## config.mk

```make
export PLATFORM = asap7
export DESIGN_NAME = solver_dispatcher
export DESIGN_NICKNAME = d
export VERILOG_FILES = /design/src/rtl/solver_dispatcher.sv
export SDC_FILE = /design/constraint.sdc
export NUM_CORES = 1
export LEC_CHECK = 0
export ABC_AREA = 1
export BUFFER_PORTS_ARGS = -buffer_cell BUFx2_ASAP7_75t_R
export CAP_MARGIN = 20
export CELL_PAD_IN_SITES_DETAIL_PLACEMENT = 2
export CELL_PAD_IN_SITES_GLOBAL_PLACEMENT = 2
export CORE_MARGIN = 2
export CORE_UTILIZATION = 26
export CORNER = WC
export DETAILED_ROUTE_END_ITERATION = 8
export PLACE_DENSITY_LB_ADDON = 0.3
export SYNTH_ARGS = -nofsm -noshare
export SYNTH_HDL_FRONTEND = slang
export SYNTH_SLANG_ARGS = --single-unit
```

## constraint.sdc

```tcl
# times in ps, capacitances in fF
create_clock -name clock -period 1260 [get_ports clock]
set_input_delay 0 -clock clock [delete_from_list [all_inputs] [get_ports clock]]
set_output_delay 0 -clock clock [all_outputs]
set_load 5 [all_outputs]
```

## src/rtl/solver_dispatcher.sv

```systemverilog
// Packet scheduler: steers whole command packets to idle tile solvers and merges
// their results onto one output stream with round-robin arbitration.
module solver_dispatcher #(
  parameter int unsigned NUM_SOLVERS = 4,
  parameter int unsigned IDX_BITS    = 2
) (
  input  logic                       clock,
  input  logic                       reset,
  input  logic [31:0]                in_data,
  input  logic                       in_valid,
  output logic                       in_ready,
  output logic [31:0]                out_addr,
  output logic [15:0]                out_data,
  output logic                       out_valid,
  input  logic                       out_ready,
  output logic [32*NUM_SOLVERS-1:0]  sol_in_data,
  output logic [NUM_SOLVERS-1:0]     sol_in_valid,
  input  logic [NUM_SOLVERS-1:0]     sol_in_ready,
  input  logic [32*NUM_SOLVERS-1:0]  sol_out_addr,
  input  logic [16*NUM_SOLVERS-1:0]  sol_out_data,
  input  logic [NUM_SOLVERS-1:0]     sol_out_valid,
  output logic [NUM_SOLVERS-1:0]     sol_out_ready,
  output logic [NUM_SOLVERS-1:0]     busy,
  output logic [31:0]                dispatched_count,
  output logic [31:0]                completed_count
);

  localparam logic [2:0]          TypeStart = 3'd4;
  localparam logic [IDX_BITS-1:0] LastIdx   = IDX_BITS'(NUM_SOLVERS - 1);

  typedef enum logic [0:0] {StSelect, StRoute} state_e;

  state_e                state_q;
  logic [IDX_BITS-1:0]   target_q;
  logic [NUM_SOLVERS-1:0] busy_q, busy_d;
  logic [IDX_BITS-1:0]   rr_ptr_q;
  logic                  lock_q;
  logic [IDX_BITS-1:0]   lock_idx_q;
  logic [31:0]           dispatched_q;
  logic [31:0]           completed_q;

  logic                  idle_found;
  logic [IDX_BITS-1:0]   idle_idx;
  logic                  in_fire, start_fire, out_fire;
  logic                  scan_found;
  logic [IDX_BITS-1:0]   scan_idx, cand, grant, rr_next;

  // Downward scan so the last hit is the lowest idle index.
  always_comb begin
    idle_found = 1'b0;
    idle_idx   = '0;
    for (int i = int'(NUM_SOLVERS) - 1; i >= 0; i--) begin
      if (!busy_q[i]) begin
        idle_found = 1'b1;
        idle_idx   = IDX_BITS'(i);
      end
    end
  end

  assign sol_in_data = {NUM_SOLVERS{in_data}};

  always_comb begin
    in_ready     = 1'b0;
    sol_in_valid = '0;
    if (state_q == StRoute) begin
      in_ready = sol_in_ready[target_q];
      for (int i = 0; i < int'(NUM_SOLVERS); i++) begin
        sol_in_valid[i] = in_valid && (target_q == IDX_BITS'(i));
      end
    end
  end

  assign in_fire    = in_valid && in_ready;
  assign start_fire = in_fire && (in_data[31:29] == TypeStart);

  // Round-robin scan from rr_ptr with wrap; a stalled grant stays locked.
  always_comb begin
    scan_found = 1'b0;
    scan_idx   = rr_ptr_q;
    cand       = '0;
    for (int unsigned k = 0; k < NUM_SOLVERS; k++) begin
      cand = IDX_BITS'((32'(rr_ptr_q) + k) % NUM_SOLVERS);
      if (!scan_found && sol_out_valid[cand]) begin
        scan_found = 1'b1;
        scan_idx   = cand;
      end
    end
    grant = (lock_q && sol_out_valid[lock_idx_q]) ? lock_idx_q : scan_idx;
  end

  assign out_valid = |sol_out_valid;
  assign out_fire  = out_valid && out_ready;
  assign rr_next   = (grant == LastIdx) ? '0 : grant + 1'b1;

  always_comb begin
    out_addr      = '0;
    out_data      = '0;
    sol_out_ready = '0;
    for (int i = 0; i < int'(NUM_SOLVERS); i++) begin
      if (grant == IDX_BITS'(i)) begin
        out_addr         = sol_out_addr[32*i +: 32];
        out_data         = sol_out_data[16*i +: 16];
        sol_out_ready[i] = out_ready;
      end
    end
  end

  // Set and clear never hit the same index: the routing target is idle.
  always_comb begin
    busy_d = busy_q & ~(sol_out_valid & sol_out_ready);
    if (start_fire) begin
      busy_d[target_q] = 1'b1;
    end
  end

  always_ff @(posedge clock) begin
    if (reset) begin
      state_q      <= StSelect;
      target_q     <= '0;
      busy_q       <= '0;
      rr_ptr_q     <= '0;
      lock_q       <= 1'b0;
      lock_idx_q   <= '0;
      dispatched_q <= '0;
      completed_q  <= '0;
    end else begin
      busy_q <= busy_d;
      unique case (state_q)
        StSelect: begin
          if (idle_found) begin
            target_q <= idle_idx;
            state_q  <= StRoute;
          end
        end
        StRoute: begin
          if (start_fire) begin
            state_q <= StSelect;
          end
        end
        default: state_q <= StSelect;
      endcase
      if (start_fire) begin
        dispatched_q <= dispatched_q + 32'd1;
      end
      if (out_fire) begin
        rr_ptr_q    <= rr_next;
        lock_q      <= 1'b0;
        completed_q <= completed_q + 32'd1;
      end else if (out_valid) begin
        lock_q     <= 1'b1;
        lock_idx_q <= grant;
      end
    end
  end

  assign busy             = busy_q;
  assign dispatched_count = dispatched_q;
  assign completed_count  = completed_q;

endmodule
```

==> summary.md, run 1 <==
| Metric | Value |
|---|---|
| Vias/cell | 6.79 |
| Headroom to the max-slew limit | 0.181 |
| ANT nets after route | 0 |
| CP max-delay cell | DFFHQNx1 |
| CTS clk-pin slew, worst paths | 43 ps |
| Power density cells | 4610 nW/um^2 |
| Slew Limit Fails | 0 |
| Final setup margin | 304 ps |
| Post-Synthesis Cells | 931 |
| Setup tns final | 0 ps |
| Number of CTS-inserted buffers | 9 |
| Grt ovf | 0 |
| Row count | 71 |
| Worst reg-to-reg path cell count | 18 |
| DRC viols | 0 |
| Chip Height | 23.6 um |
| Routability Congestion | 0.581 |
| Syn nets | 1,167 |
| Ports | 490 |
| Leak | 1450 nW |
| Final Skew | 8.45 ps |
| Die width | 23.6 um |
| Max-cap violations | 0 |
| DP Wirelength | 3.25 mm |
| Synthesized cell area | 99.5 um^2 |
| Worst hold stages | 0 |
| # nets final | 1,377 |
| Most frequent CP cell | NAND2x1 |
| Area grow syn2layout | 20.9% |
| Tcrit/Tclk final | 0.758 |
| Worst-Skew Late Latency | 99 ps |
| Crit end category | primary output |
| Maximum fanout along the worst path | 13 |
| All-Layer GR Usage | 0.0796 |
| First-pass GRT wire length | 5.47 mm |
| Status | finished, final reports clean |
| Hold Violations, Final | 0 |
| DIE AREA | 555 um^2 |
| VDD IR max | 0.00203 V |
| Req. time, crit path | 1260 ps |
| Largest stage delay, worst path | 161 ps |
| RSZ-0062 raised after global routing | false |
| Startpoint Class | flop |
| DP Worst Slack | 407 ps |
| Core box area | 374 um^2 |
| Synth unique cells | 33 |
| Synth warnings | 1 |
| Setup violators final | 0 |
| Gates resized, CTS repair | 0 |
| Most common cell after layout, fill and taps aside | BUFx2 |
| Clk buf depth | 2 |
| Initial Utilization | 0.266 |
| Synthesis-stage register bit count | 76 |
| Root Buffer | BUFx4 |
| Detailed Route WL | 3.82 mm |
| DR pass1 iterations | 3 |
| Share of cells above drive strength 1 | 0.427 |
| CTS tree | done |
| WL per Instance | 2.97 um |
| Vias | 8,740 |
| Post-CTS Setup Bufs | 0 |
| Avg Cell Area, Syn | 0.107 um^2 |
| IO buf count | 344 |
| Hold crit path type | in -> out |
| Clk sink count | 76 |
| Largest net degree at the start of global routing | 50 |
| Vias in the first global route | 8,473 |
| CP Cell Sequence | INVx2 > NAND2x1 > AOI21x1 > NOR2x2 > INVx1 > NOR2x2 > AND2x4 > NAND2x1 > NAND2x1 > OAI21x1 > AOI21x1 > BUFx2 > AOI22x1 > NAND2x1 > BUFx2 |
| Filler cells | 2,309 |
| Most frequent cells in the layout | BUFx2, INVx1, NAND2x1 |
| Htree depth | 3 |
| Diodes inserted | 0 |
| Slew at the pin with the worst max-slew slack | 262 ps |
| Sequential share of the synthesized area | 0.223 |
| Kind of critical path | reg -> out |
| Worst Path Arrival | 956 ps |
| Highest clock rate | 1050 MHz |
| Fin crit period | 956 ps |
| Initial detailed-routing violation count | 132 |
cell type report:
cell class | instances | area [um^2] | share of cell area
Clock buffer | 9 | 0.919 | 0.00763
Clock inverter | 7 | 1.60 | 0.0133
Inverter | 126 | 5.60 | 0.0465
Multi-Input combinational cell | 557 | 58.8 | 0.489
Sequential cell | 76 | 22.2 | 0.184
Tap cell | 142 | 4.14 | 0.0344
Timing Repair Buffer | 371 | 27.1 | 0.225
cells in the mapped netlist (all sizes together):
master	n	share of area
AO21	26	0.023
OA211	8	0.0094
AND4	13	0.013
OAI21	42	0.049
NAND3	8	0.013
NOR2	79	0.071
INV	126	0.056
XNOR2	1	0.0016
OR4	1	0.0010
OAI22	10	0.015
AOI21	68	0.080
AND2	52	0.046
AND3	61	0.054
AOI211	4	0.0070
AND5	5	0.0059
OR3	4	0.0035
OA21	27	0.028
DFFHQN	76	0.22
AOI221	3	0.0062
BUF	172	0.13
OR2	2	0.0018
XOR2	4	0.0064
NAND2	82	0.073
AOI22	53	0.078
NOR3	4	0.0064
worst max-delay path: cells and delay by family, from the launching register on:
kind | cells | cell delay, ps
buffers and inverters | 4 | 257
AND/OR/NAND/NOR | 7 | 213
flip-flops | 1 | 161
AO/OA/AOI/OAI | 4 | 216
registers in the layout (all words and copies together), names as in the netlist:
register and count:
rr_ptr_q 2, completed_count 32, lock_idx_q 2, target_q 2, state_q 1, dispatched_count 32
busy 4, lock_q 1
stage by stage:
step            util  hold WS [ps]  std cells  instance area, um^2  power [W]
3_5_place_dp   0.312         0.242       1254                  117   0.000525
3_3_place_gp   0.312         0.242       1254                  117   0.000523
5_1_grt        0.322         0.120       1288                  120   0.000582
4_1_cts        0.322         0.242       1288                  120   0.000563
2_1_floorplan      -          29.1        931                 99.5   0.000430
6_report       0.322         0.144       1288                  120   0.000555
metal layers:
metal	vias to the layer above	global-route usage	wire length (um)
M7	-	0	0
M4	326	0.0575	541
M2	4467	0.145	1280
M5	82	0.0429	399
M6	4	0.00915	46
M1	3360	-	-
M3	501	0.144	1550
path summary, 6_finish.rpt:
| check | slack (ps) | end | startpoint |
|---|---|---|---|
| min | 0.1 | sol_in_data[73] | in_data[9] |
| max reg2reg | 385 | busy[3]$_SDFF_PP0_ | rr_ptr_q[0]$_SDFFE_PP0P_ |
| min reg2reg | 83 | lock_q$_SDFFE_PP0P_ | lock_q$_SDFFE_PP0P_ |
| max | 304 | out_addr[5] | rr_ptr_q[0]$_SDFFE_PP0P_ |
kinds of logic after synthesis:
group                  after synthesis  share of synthesized area
XOR/XNOR                             5                    0.00806
buffers and inverters              298                      0.186
AND/OR/NAND/NOR                    311                      0.289
flip-flops                          76                      0.223
AO/OA/AOI/OAI                      241                      0.294
power breakdown:
part            total, W  internal (W)  leakage (nW)  switching (W)
clock          0.0000386     0.0000136          28.8      0.0000250
sequential     0.0000608     0.0000578           193     0.00000277
combinational   0.000455      0.000155          1230       0.000299
total           0.000555      0.000226          1450       0.000327
repair_timing:
action,in CTS,in global routing
setup endpoints to repair,0,0
hold buffers,18,0
hold endpoints to repair,18,0
Note: power is estimated with default switching activity, not from simulation.
==> inputs of run 2 (changes only) <==
Settings changed: CORE_UTILIZATION 26 to 22.
Clock period 1260 ps to 860 ps, I/O delays scaled along.
==> run 2 against run 1 <==
Global-route usage decreased by 1.2 points. Register-to-register slack got worse by 230 ps. Largest cell class unchanged. Critical path type unchanged. Sequential share of layout area about the same.
==> summary.md, run 2 (synthesis results as in run 1) <==
| Metric | Value |
|---|---|
| Post-route cell area | 121 um^2 (+0.12%) |
| Headroom to the max-slew limit | 0.314 (+0.133) |
| ANT nets after route | 0 (unchanged) |
| Most frequent cells in the layout | BUFx2, INVx1, NAND2x1 |
| Row count | 78 (+9.9%) |
| WL per Instance | 2.87 um (-3.3%) |
| Chip Height | 25.3 um (+7.2%) |
| Filler cells | 2,610 (+13%) |
| CTS tree | done |
| Kind of critical path | reg -> out |
| Crit end category | primary output |
| Status | finished, final reports clean |
| Reg area | 22.2 um^2 (unchanged) |
| Inst Count DP | 1,273 (+1.5%) |
| CP startpoint | rr_ptr_q[0]$_SDFFE_PP0P_ |
| Hold Violations, Final | 0 (unchanged) |
| Initial detailed-routing violation count | 91 (-31%) |
| Vias | 8,734 (-0.069%) |
| HP Start | in_data[20] |
| Slew at the pin with the worst max-slew slack | 220 ps (-42.7 ps) |
| Fin crit period | 818 ps |
| First-pass GRT wire length | 5.41 mm (-1.1%) |
| Worst Path Arrival | 818 ps (-138 ps) |
| DP Area | 117 um^2 (+0.79%) |
| Ports | 490 (unchanged) |
| Core box area | 446 um^2 (+19%) |
| Max-cap violations | 0 (unchanged) |
| Req. time, crit path | 860 ps (-400 ps) |
| Startpoint Class | flop |
| Maximum fanout along the worst path | 36 (+23) |
| RR Startpoint | rr_ptr_q[0]$_SDFFE_PP0P_ |
| DP Wirelength | 3.15 mm (-3.1%) |
| DR pass1 iterations | 4 (+1) |
| CTS clk-pin slew, worst paths | 34 ps (-8 ps) |
| Die width | 25.3 um (+7.2%) |
| Largest net degree at the start of global routing | 39 (-22%) |
| Root Buffer | BUFx4 |
| Share of cells above drive strength 1 | 0.430 (+0.00299) |
| Diodes inserted | 0 (unchanged) |
| Setup violators final | 0 (unchanged) |
| Power density cells | 6700 nW/um^2 (+45%) |
| Detailed Route WL | 3.75 mm (-1.8%) |
| Grt ovf | 0 (unchanged) |
| Routability Congestion | 0.550 (-5.4%) |
| Number of CTS-inserted buffers | 9 (unchanged) |
| Area grow syn2layout | 21.1% |
| Post-route insts no fill | 1,308 (+1.6%) |
| Most common cell after layout, fill and taps aside | BUFx2 |
| # nets final | 1,384 (+0.51%) |
| DIE AREA | 639 um^2 (+15%) |
| Min Hold Slack | 0.222 ps (+0.0776 ps) |
| Clk buf depth | 2 (unchanged) |
| Highest clock rate | 1220 MHz |
| Vias/cell | 6.68 (-1.6%) |
| Tcrit/Tclk final | 0.951 |
| Initial Utilization | 0.223 (-0.0431) |
| RSZ-0062 raised after global routing | true |
| Hold crit path type | in -> out |
| Slew Limit Fails | 0 (unchanged) |
| Htree depth | 3 (unchanged) |
| Final Skew | 7.52 ps (-0.934 ps) |
| DRC viols | 0 (unchanged) |
| Vias in the first global route | 8,486 (+0.15%) |
| All-Layer GR Usage | 0.0681 (-0.0115) |
| Clk sink count | 76 (unchanged) |
| Leak | 1470 nW (+0.94%) |
| Multi-input logic area | 58.8 um^2 (unchanged) |
| IO buf count | 344 (unchanged) |
| Worst-Skew Late Latency | 97 ps (-2 ps) |
| VDD IR max | 0.00409 V (+100%) |
==> run 2: cell types whose count changed in the layout (fill, tap and decap cells not counted), sizes merged <==
cell	previous run	this run
CKINVDC	4	0
BUF	380	390
==> run 2: critical path: stages (launching register included) <==
cell and delay (ps):
DFFHQNx1 101, BUFx2 59, XOR2x2 76, NAND2x1 27, NAND2x2 36, NOR2x2 27
AND2x4 38, NAND2x1 19, NAND2x1 18, OAI21x1 42, BUFx4 112, AND2x2 59
OAI22x1 19, AOI22x1 29, BUFx2 50
==> run 2: what timing repair did <==
action                                  4_1_cts  5_1_grt
endpoints found under the hold margin        14        0
resized for setup                             0        2
endpoints found under the setup margin       42       38
setup buffers                                 4        0
hold buffers                                 16        0
==> run 2: report_power, final <==
group / internal, W / switching [W]
registers: 0.0000849 / 0.00000226
clock network: 0.0000224 / 0.0000302
logic: 0.000226 / 0.000440
total: 0.000334 / 0.000472
==> run 2: worst paths after layout <==
check                                           end  slack, ps  cells after the start
worst min register to register  lock_q$_SDFFE_PP0P_         84                      1
worst max-delay path                   out_data[13]         42                     14
worst max register to register   busy[3]$_SDFF_PP0_        154                     17
worst min-delay path                sol_in_data[84]        0.2                      0
==> run 2: cell type report <==
cell class,instances,area share
Tap cell,156,0.0377
Timing Repair Buffer,378,0.231
Clock buffer,12,0.0109
Multi-Input combinational cell,557,0.488
Clock inverter,3,0.00206
Inverter,126,0.0465
Sequential cell,76,0.184
==> run 2: stage by stage <==
stage               setup TNS [ps]  total power, W   util  setup slack, ps
floorplan                        0        0.000629      -              243
global placement                 0        0.000766  0.263             99.0
detailed placement               0        0.000766  0.263             89.6
CTS                              0        0.000821  0.270             20.4
global route                 -34.5        0.000850  0.270            -6.81
finish                           0        0.000807  0.270             42.2
==> run 2: metal layers <==
metal	vias up	routed length [um]	GRT usage
M1	3373	-	-
M2	4542	1470	0.147
M3	516	1460	0.116
M4	207	586	0.0485
M5	94	204	0.0226
M6	2	28	0.00508
M7	-	0	0
==> inputs of run 3 (changes only) <==
Settings changed: CORE_UTILIZATION 22 to 24, SETUP_SLACK_MARGIN set to 50.0.
Clock period 860 ps to 895 ps, I/O delays scaled along.
==> run 3 against run 2 <==
Critical path depth grew 2. Register-to-register slack gained 31 ps. Worst hold slack lost 0.096 ps. Wire length shrank 1.2%. Sequential power shrank 3.4%. Largest cell class unchanged. Critical endpoint is now out_addr[27]. Flip-flop and latch count is the same. First-iteration DRC count grew 5.5%. Global-route usage grew 0.32 points. Setup slack gained 58 ps.
==> summary.md, run 3 (synthesis results as in run 1) <==
| Metric | Value |
|---|---|
| M2 GRT Util | 0.144 (-0.00322) |
| Maximum fanout along the worst path | 15 (-58%) |
| Core box area | 406 um^2 (-9.0%) |
| ANT nets after route | 0 (unchanged) |
| Largest stage delay, worst path | 93 ps (-20 ps) |
| Chip Height | 24.4 um (-3.6%) |
| M4 Resource Use GR | 0.0459 (-0.00264) |
| Largest net degree at the start of global routing | 50 (+28%) |
| Clk buf depth | 2 (unchanged) |
| Initial Utilization | 0.245 (+0.0221) |
| M3 GRT Util | 0.123 (+0.00685) |
| Htree depth | 3 (unchanged) |
| All-Layer GR Usage | 0.0713 (+0.00323) |
| Worst reg-to-reg path cell count | 19 (+2) |
| DIE AREA | 594 um^2 (-7.0%) |
| Status | finished, final reports clean |
| CP max-delay cell | DFFHQNx1 |
| Fin crit period | 794 ps |
| Tcrit/Tclk final | 0.888 |
| Final setup margin | 101 ps (+58.5 ps) |
| Total Power | 0.000796 W (-1.4%) |
| Ports | 490 (unchanged) |
| CTS tree | done |
| Root Buffer | BUFx4 |
| HP Start | in_data[16] |
| R2R setup slack | 185 ps (+31 ps) |
| Grt ovf | 0 (unchanged) |
| Most frequent cells in the layout | BUFx2, INVx1, NAND2x1 |
| Vias in the first global route | 8,463 (-0.27%) |
| Die width | 24.4 um (-3.6%) |
| M3 wire len | 1.43 mm (-2.1%) |
| Hold Violations, Final | 0 (unchanged) |
| Setup violators final | 0 (unchanged) |
| CP Cell Sequence | BUFx3 > XOR2x2 > NAND2x1 > NAND2x2 > NOR2x2 > AND2x4 > NAND2x1 > NAND2x1 > OAI21x1 > INVx2 > AOI21x1 > BUFx6f > BUFx4f > AOI22x1 > NAND2x1 > BUFx2 |
| Post-route insts no fill | 1,305 (-0.23%) |
| CTS clk-pin slew, worst paths | 38 ps (+4 ps) |
| Kind of critical path | reg -> out |
| Worst hold stages | 0 (unchanged) |
| Power density cells | 6550 nW/um^2 (-2.3%) |
| DRT M2 WL | 1.32 mm (-10%) |
| CP top delay family | buffers and inverters |
| DP Wirelength | 3.13 mm (-0.79%) |
| WL per Instance | 2.84 um (-0.97%) |
| Req. time, crit path | 895 ps (+35 ps) |
| Worst Path Arrival | 794 ps (-23 ps) |
| DR WL M4 | 529 um (-9.7%) |
| Core Util, Final | 0.300 (+0.0293) |
| Hold crit path type | in -> out |
| Leak | 1500 nW (+2.2%) |
| CP bufs+invs | 5 (+2) |
| Number of CTS-inserted buffers | 9 (unchanged) |
| Row count | 74 (-5.1%) |
| Initial detailed-routing violation count | 96 (+5.5%) |
| DRC viols | 0 (unchanged) |
| Global routing's busiest layer | M2 |
| Startpoint Class | flop |
| Max-cap violations | 0 (unchanged) |
| Highest clock rate | 1260 MHz |
| RR Startpoint | rr_ptr_q[0]$_SDFFE_PP0P_ |
| First-pass GRT wire length | 5.24 mm (-3.2%) |
| Routability Congestion | 0.564 (+2.7%) |
| Final Skew | 7.81 ps (+0.293 ps) |
| Vias | 8,824 (+1.0%) |
| Filler cells | 2,474 (-5.2%) |
| Detailed Route WL | 3.71 mm (-1.2%) |
| Slew at the pin with the worst max-slew slack | 210 ps (-9.98 ps) |
| Diodes inserted | 0 (unchanged) |
| Setup tns final | 0 ps (unchanged) |
| Slew Limit Fails | 0 (unchanged) |
| Headroom to the max-slew limit | 0.345 (+0.0312) |
| VDD IR max | 0.00310 V (-24%) |
| Worst Hold Endpoint | sol_in_data[80] |
| Share of cells above drive strength 1 | 0.434 (+0.00419) |
| Most frequent CP cell | NAND2x1 |
| Worst r2r dst | busy[3]$_SDFF_PP0_ |
| Most common cell after layout, fill and taps aside | BUFx2 |
| Area grow syn2layout | 22.1% |
| Inst Count DP | 1,261 (-0.94%) |
| IO buf count | 344 (unchanged) |
| RSZ-0062 raised after global routing | false |
| Worst-Skew Late Latency | 96 ps (about the same) |
| DP Worst Slack | 101 ps (+11.3 ps) |
| Clk sink count | 76 (unchanged) |
| DR pass1 iterations | 4 (unchanged) |
| Crit end category | primary output |
| # nets final | 1,388 (+0.29%) |
| Vias/cell | 6.76 (+1.3%) |
## run 3: layer usage
layer | vias up | share of wire
M5 | 102 | 0.10
M6 | 18 | 0.012
M2 | 4536 | 0.36
M7 | - | 0.00027
M4 | 278 | 0.14
M3 | 508 | 0.39
M1 | 3382 | -
## run 3: metrics by stage
| step | hold slack, ps | instance area [um^2] |
|---|---|---|
| 2_1_floorplan | 29.1 | 99.5 |
| 3_3_place_gp | 0.241 | 117 |
| 3_5_place_dp | 0.241 | 117 |
| 4_1_cts | 0.241 | 121 |
| 5_1_grt | 0.124 | 122 |
| 6_report | 0.126 | 122 |
## run 3: report_power, final
group	switching, W	internal (W)
registers	0.00000255	0.0000816
logic	0.000425	0.000223
clock network	0.0000319	0.0000300
total	0.000459	0.000335
## run 3: worst max path at each step
stage | startpoint | endpoint | depth (start not counted)
4_1_cts | rr_ptr_q[0]$_SDFFE_PP0P_ | out_addr[5] | 15
3_3_place_gp | rr_ptr_q[1]$_SDFFE_PP0P_ | out_addr[2] | 14
6_report | rr_ptr_q[0]$_SDFFE_PP0P_ | out_addr[27] | 16
3_5_place_dp | rr_ptr_q[1]$_SDFFE_PP0P_ | out_addr[2] | 14
5_1_grt | rr_ptr_q[0]$_SDFFE_PP0P_ | out_addr[7] | 17
2_1_floorplan | rr_ptr_q[0]$_SDFFE_PP0P_ | out_addr[13] | 15
## run 3: worst reg2reg max path, delay by kind of cell (launching register included)
family / cells / stage delay [ps]
flip-flops: 1 / 93
buffers and inverters: 7 / 269
AO/OA/AOI/OAI: 5 / 126
AND/OR/NAND/NOR: 7 / 205
## run 3: layout make-up
cell class,count,area (um^2),area share
multi-input cells,557,58.8,0.484
repair buffers,382,28.4,0.233
flip-flops and latches,76,22.2,0.182
inverters,126,5.61,0.0462
well taps,148,4.32,0.0355
clock buffers,12,1.63,0.0134
clock inverters,4,0.642,0.00528
## run 3: repair_timing
| item | CTS | global route |
|---|---|---|
| setup buffers | 2 | 6 |
| hold buffers | 19 | 0 |
| setup endpoints to repair | 48 | 48 |
| endpoints found under the hold margin | 11 | 0 |
| pin swaps | 0 | 1 |
| resized for setup | 12 | 5 |
| cloned | 1 | 0 |
